--- src/rtl/bcd_timer_cnt_pkg.sv ---
// Shared BCD constants and the nibble clamp used by the timer counter and its decades.
package bcd_timer_cnt_pkg;

    localparam int unsigned BCD_W = 4;
    localparam logic [BCD_W-1:0] BCD_MAX = 4'd9;
    localparam logic [BCD_W-1:0] BCD_MIN = 4'd0;

    // Any nibble above 9 saturates to 9 so Q never holds a non-BCD digit.
    function automatic logic [BCD_W-1:0] bcd_clamp(input logic [BCD_W-1:0] n);
        return (n > BCD_MAX) ? BCD_MAX : n;
    endfunction

endpackage

--- src/rtl/bcd_timer_cnt_digit.sv ---
// One BCD decade: load, increment/decrement on step_in, ripple carry/borrow out.
module bcd_digit
    import bcd_timer_cnt_pkg::*;
(
    input  logic             Clk,
    input  logic             Rst,
    input  logic             ld,
    input  logic [BCD_W-1:0] ld_val,
    input  logic             step_in,
    input  logic             Up,
    output logic [BCD_W-1:0] q,
    output logic             step_out_c,
    output logic             is_term_c
);

    // Terminal is 9 when counting up, 0 when counting down.
    assign is_term_c  = Up ? (q == BCD_MAX) : (q == BCD_MIN);
    assign step_out_c = step_in & is_term_c;

    always_ff @(posedge Clk) begin
        if (Rst) begin
            q <= BCD_MIN;
        end else if (ld) begin
            q <= bcd_clamp(ld_val);
        end else if (step_in) begin
            if (Up) begin
                q <= (q == BCD_MAX) ? BCD_MIN : q + 4'd1;
            end else begin
                q <= (q == BCD_MIN) ? BCD_MAX : q - 4'd1;
            end
        end
    end

endmodule

--- src/rtl/bcd_timer_cnt.sv ---
// Multi-decade BCD up/down timer counter with load, hold-or-wrap at terminal and Tc pulse.
module bcd_timer_cnt
    import bcd_timer_cnt_pkg::*;
#(
    parameter int unsigned DIGITS = 2,
    parameter bit          WRAP   = 1'b0
) (
    input  logic                      Clk,
    input  logic                      Rst,
    input  logic                      En,
    input  logic                      Up,
    input  logic                      Load,
    input  logic [BCD_W*DIGITS-1:0]   LoadVal,
    output logic [BCD_W*DIGITS-1:0]   Q,
    output logic                      Zero,
    output logic                      Max,
    output logic                      Tc
);

    logic [DIGITS:0]   step;
    logic [DIGITS-1:0] is_term;
    logic              hold_c;
    logic              hi_term_c;
    logic              pre_term_c;
    logic              carry_unused;

    // Without wrap, a counter already at its terminal value stops stepping.
    assign hold_c       = ~WRAP & (&is_term);
    assign step[0]      = En & ~Load & ~hold_c;
    assign carry_unused = step[DIGITS];

    for (genvar g = 0; g < DIGITS; g++) begin : g_digit
        bcd_digit u_digit (
            .Clk        (Clk),
            .Rst        (Rst),
            .ld         (Load),
            .ld_val     (LoadVal[g*BCD_W +: BCD_W]),
            .step_in    (step[g]),
            .Up         (Up),
            .q          (Q[g*BCD_W +: BCD_W]),
            .step_out_c (step[g+1]),
            .is_term_c  (is_term[g])
        );
    end

    if (DIGITS > 1) begin : g_hi
        assign hi_term_c = &is_term[DIGITS-1:1];
    end else begin : g_one
        assign hi_term_c = 1'b1;
    end

    // One step away from terminal: upper decades already terminal, digit 0 at 8 (up) or 1 (down).
    assign pre_term_c = hi_term_c &
                        (Q[BCD_W-1:0] == (Up ? (BCD_MAX - 4'd1) : (BCD_MIN + 4'd1)));

    assign Zero = (Q == '0);

    always_comb begin
        Max = 1'b1;
        for (int unsigned i = 0; i < DIGITS; i++) begin
            if (Q[i*BCD_W +: BCD_W] != BCD_MAX) begin
                Max = 1'b0;
            end
        end
    end

    always_ff @(posedge Clk) begin
        if (Rst) begin
            Tc <= 1'b0;
        end else if (Load) begin
            Tc <= 1'b0;
        end else begin
            Tc <= step[0] & pre_term_c;
        end
    end

endmodule

--- config.mk ---
export PLATFORM = asap7
export DESIGN_NAME = bcd_timer_cnt
export DESIGN_NICKNAME = d
export VERILOG_FILES = /design/src/rtl/bcd_timer_cnt_pkg.sv /design/src/rtl/bcd_timer_cnt_digit.sv /design/src/rtl/bcd_timer_cnt.sv
export SDC_FILE = /design/constraint.sdc
export NUM_CORES = 1
export LEC_CHECK = 0
export BUFFER_PORTS_ARGS = -buffer_cell BUFx2_ASAP7_75t_R
export CAP_MARGIN = 30
export CORE_UTILIZATION = 54
export CORNER = BC
export DETAILED_ROUTE_END_ITERATION = 8
export PLACE_DENSITY = 0.88
export SETUP_SLACK_MARGIN = 20.0
export SLEW_MARGIN = 20
export SYNTH_ARGS = -nofsm -noshare
export SYNTH_HDL_FRONTEND = slang
export SYNTH_SLANG_ARGS = --single-unit
--- constraint.sdc ---
# times in ps, capacitances in fF
create_clock -name Clk -period 250 [get_ports Clk]
set_clock_uncertainty 5 [all_clocks]
set_input_delay 25 -clock Clk [delete_from_list [all_inputs] [get_ports Clk]]
set_output_delay 25 -clock Clk [all_outputs]
set_load 3 [all_outputs]
==> flow_summary_export.csv <==
group,metric,value,unit
routing,firstDrtPassIters,3,
floorplanning,die_x,7.05,um
power,swShare,37.7,%
worst_setup_path,r2r-end,"g_digit[0].u_digit.q[3]",
sta,tightest_slew,87.7,ps
routing,drc,0,
clock_network,cts_setup_buffers,0,
yosys,avgSynthCellArea,0.114,um^2
layout,nFillCells,135,
sta,report.final.slew_viol_count,0,
yosys,synth_nets,134,
worst_setup_path,cp-startpoint,"g_digit[0].u_digit.q[2]",
floorplanning,initial_core_util,56.9,%
routing,num_vias,1208,
layout,multiInputGateArea,9.29,um^2
global_routing,grtUsageTotal,7.51,%
power,combPwrFrac,44.0,%
power,pwr-share-clk,20.2,%
worst_setup_path,r2r_start,"g_digit[1].u_digit.q[0]",
global_routing,grt_pass1_wl,479,um
placed_design,placedCellCount,172,
layout,fin_cells,176,
clock_network,cts_tree,"built",
worst_setup_path,worstPathCellList,"AND2x2 -> AND3x1 -> AND5x1 -> BUFx2",
worst_setup_path,r2r_setup_slack,37,ps
sta,timing.setup.tns,0,ps
layout,fin_nets,154,
power,ir_worst_vdd,5.31,mV
yosys,async_flop_share,0,%
routing,wl_per_cell,1.64,um
clock_network,cts_resized,0,
sta,min_period_over_period,87.7,%
routing,via_per_inst,6.86,
clock_network,clkSinkCount,9,
routing,postRouteAntennaNets,0,
worst_setup_path,critPathRequiredTime,220,ps
clock_network,h-tree-depth,1,
worst_setup_path,cp-end-kind,"output pin",
worst_setup_path,cp_max_fo,7,
power,leakage,9.51,nW
floorplanning,core_area,24.1,um^2
global_routing,grt_pass1_vias,1102,
clock_network,clkTransAtPathRegs,13,ps
clock_network,cts_buffer_depth,2,
clock_network,cts_buffers,3,
floorplanning,rows,18,
sta,setup_violations,0,
layout,layout_commonest_cell,"BUFx2",
worst_setup_path,start_kind,"flip-flop",
layout,utilization,65.8,%
yosys,synthFlopType,"DFFHQNx1",
power,power.internal,0.129,mW
yosys,synth_cells,121,
layout,synthToLayoutAreaGrowth,15.6,%
clock_network,clock-root-buffer,"BUFx2",
global_routing,grt_max_degree,16,
power,p_switching,0.0780,mW
sta,worst_slew_margin_rel,72.6,%
global_routing,gr-total-overflow,0,
sta,grt_setup_unrepaired,"no",
yosys,syn-cell-area,13.7,um^2
placed_design,gp_congestion,0.509,
yosys,ys_types,31,
worst_setup_path,crit_slowest_cell,"DFFHQNx1",
worst_setup_path,crit_end,"Max",
layout,final_cell_mix,"27 x BUFx2, 12 x OR3x1, 12 x OA21x2, 9 x DFFHQNx1, 9 x AO21x1",
placed_design,portBuffers,23,
clock_network,clock_latency,30,ps
routing,postRouteWirelength,289,um
floorplanning,io_pins,24,
yosys,synth_seq_cells,9,
placed_design,preCtsSetupSlack,38.7,ps
sta,setup_ws,30.9,ps
worst_setup_path,arrival,189,ps
worst_setup_path,path_class,"reg -> out",
power,pwr-share-seq,35.8,%
routing,drtIter0Drc,68,
sta,period_needed,219,ps
layout,antenna-diode-count,0,
clock_network,postCtsHoldBufs,0,
layout,seqCellArea,2.62,um^2
yosys,yosys_warnings,1,
power,power_density,13000,mW/mm^2
floorplanning,die-area,49.6,um^2
sta,fmax,4560,MHz
worst_hold_path,holdCritPathClass,"in -> reg",
power,power,0.207,mW
floorplanning,dieHeight,7.05,um
status,status,"finished clean",
worst_setup_path,reg2reg_depth,6,
sta,hold_viol,0,
yosys,seq_area_frac_synth,19.1,%
worst_setup_path,cp_slowest_stage_delay,61,ps
run,cap_violations,0,
layout,drive_gt1_share,45.0,%
placed_design,place_hpwl,223,um
-- metrics by stage --
stage	hold WS, ps	cell area [um^2]
after CTS	12.3	15.9
after global routing	13.4	15.9
final	13.0	15.9
after floorplan	25.3	13.7
after detailed placement	45.5	15.6
after global placement	44.9	15.6
-- power groups by stage --
stage               Clock, mW  Sequential (mW)  Combinational, mW
floorplan                   0           0.0650             0.0892
global placement            0           0.0752             0.0897
detailed placement          0           0.0753             0.0906
CTS                    0.0430           0.0738             0.0907
global route           0.0448           0.0745             0.0946
finish                 0.0419           0.0741             0.0910
-- flip-flops by register name, indices dropped and copies added (netlist names) --
name / cells
Tc: 1
g_digit.u_digit.q: 8
-- layer usage --
| layer | share of wire (%) | GRT usage (%) | wire length (um) | vias to the layer above |
|---|---|---|---|---|
| M6 | 0 | 0 | 0 | 0 |
| M4 | 11 | 2.09 | 32 | 18 |
| M1 | - | - | - | 479 |
| M5 | 6.6 | 4.95 | 19 | 0 |
| M3 | 46 | 13.4 | 133 | 83 |
| M7 | 0 | 0 | 0 | - |
| M2 | 36 | 16.7 | 105 | 628 |
-- critical path: cells and delay by family (launching register included) --
| kind | cells | cell delay, ps |
|---|---|---|
| and+or+nand+nor | 3 | 79 |
| buffers and inverters | 1 | 18 |
| DFF | 1 | 61 |
-- layout make-up --
class,count,share of cell area [%]
multi-input cells,89,58.4
flip-flops and latches,9,16.5
repair buffers,24,11.1
well taps,36,6.61
inverters,14,5.50
clock buffers,4,1.83
-- cell usage after synthesis (2+ instances only) --
cell type  number  area (um^2)
OR4x1           6        0.612
OR3x1          12         1.05
OAI21x1         6        0.700
NOR2x1          7        0.612
AND5x1          2        0.233
XOR2x2          2        0.321
BUFx2           4        0.292
AO32x1          3        0.350
INVx3           2        0.146
INVx1           7        0.306
OA21x2         12         1.22
AND3x1          5        0.437
AND2x2          3        0.262
OA211x2         8        0.933
DFFHQNx1        9         2.62
BUFx3           3        0.262
AO21x1          9        0.787
INVx2           3        0.175
NAND3x1         2        0.321
AND4x1          3        0.306
NAND2x1         3        0.262
-- worst min path at each step --
stage          cells after the start  slack [ps]                 endpoint  start
5_1_grt                            3          13  g_digit[0].u_digit.q[0]    Rst
3_3_place_gp                       3          45  g_digit[0].u_digit.q[0]    Rst
2_1_floorplan                      2          25  g_digit[0].u_digit.q[0]    Rst
4_1_cts                            3          12  g_digit[0].u_digit.q[0]    Rst
3_5_place_dp                       3          45  g_digit[0].u_digit.q[0]    Rst
6_report                           3          13  g_digit[0].u_digit.q[0]    Rst
-- kinds of logic (layout without fill, tap and decap cells) --
group	after synthesis	after routing	synth area share, %
AND/OR/NAND/NOR	43	43	29.8
AO/OA/AOI/OAI	42	42	33.0
XOR/XNOR	4	4	4.77
buffers and inverters	23	42	13.4
flip-flops	9	9	19.1
Power figures use the tool's default switching activity.
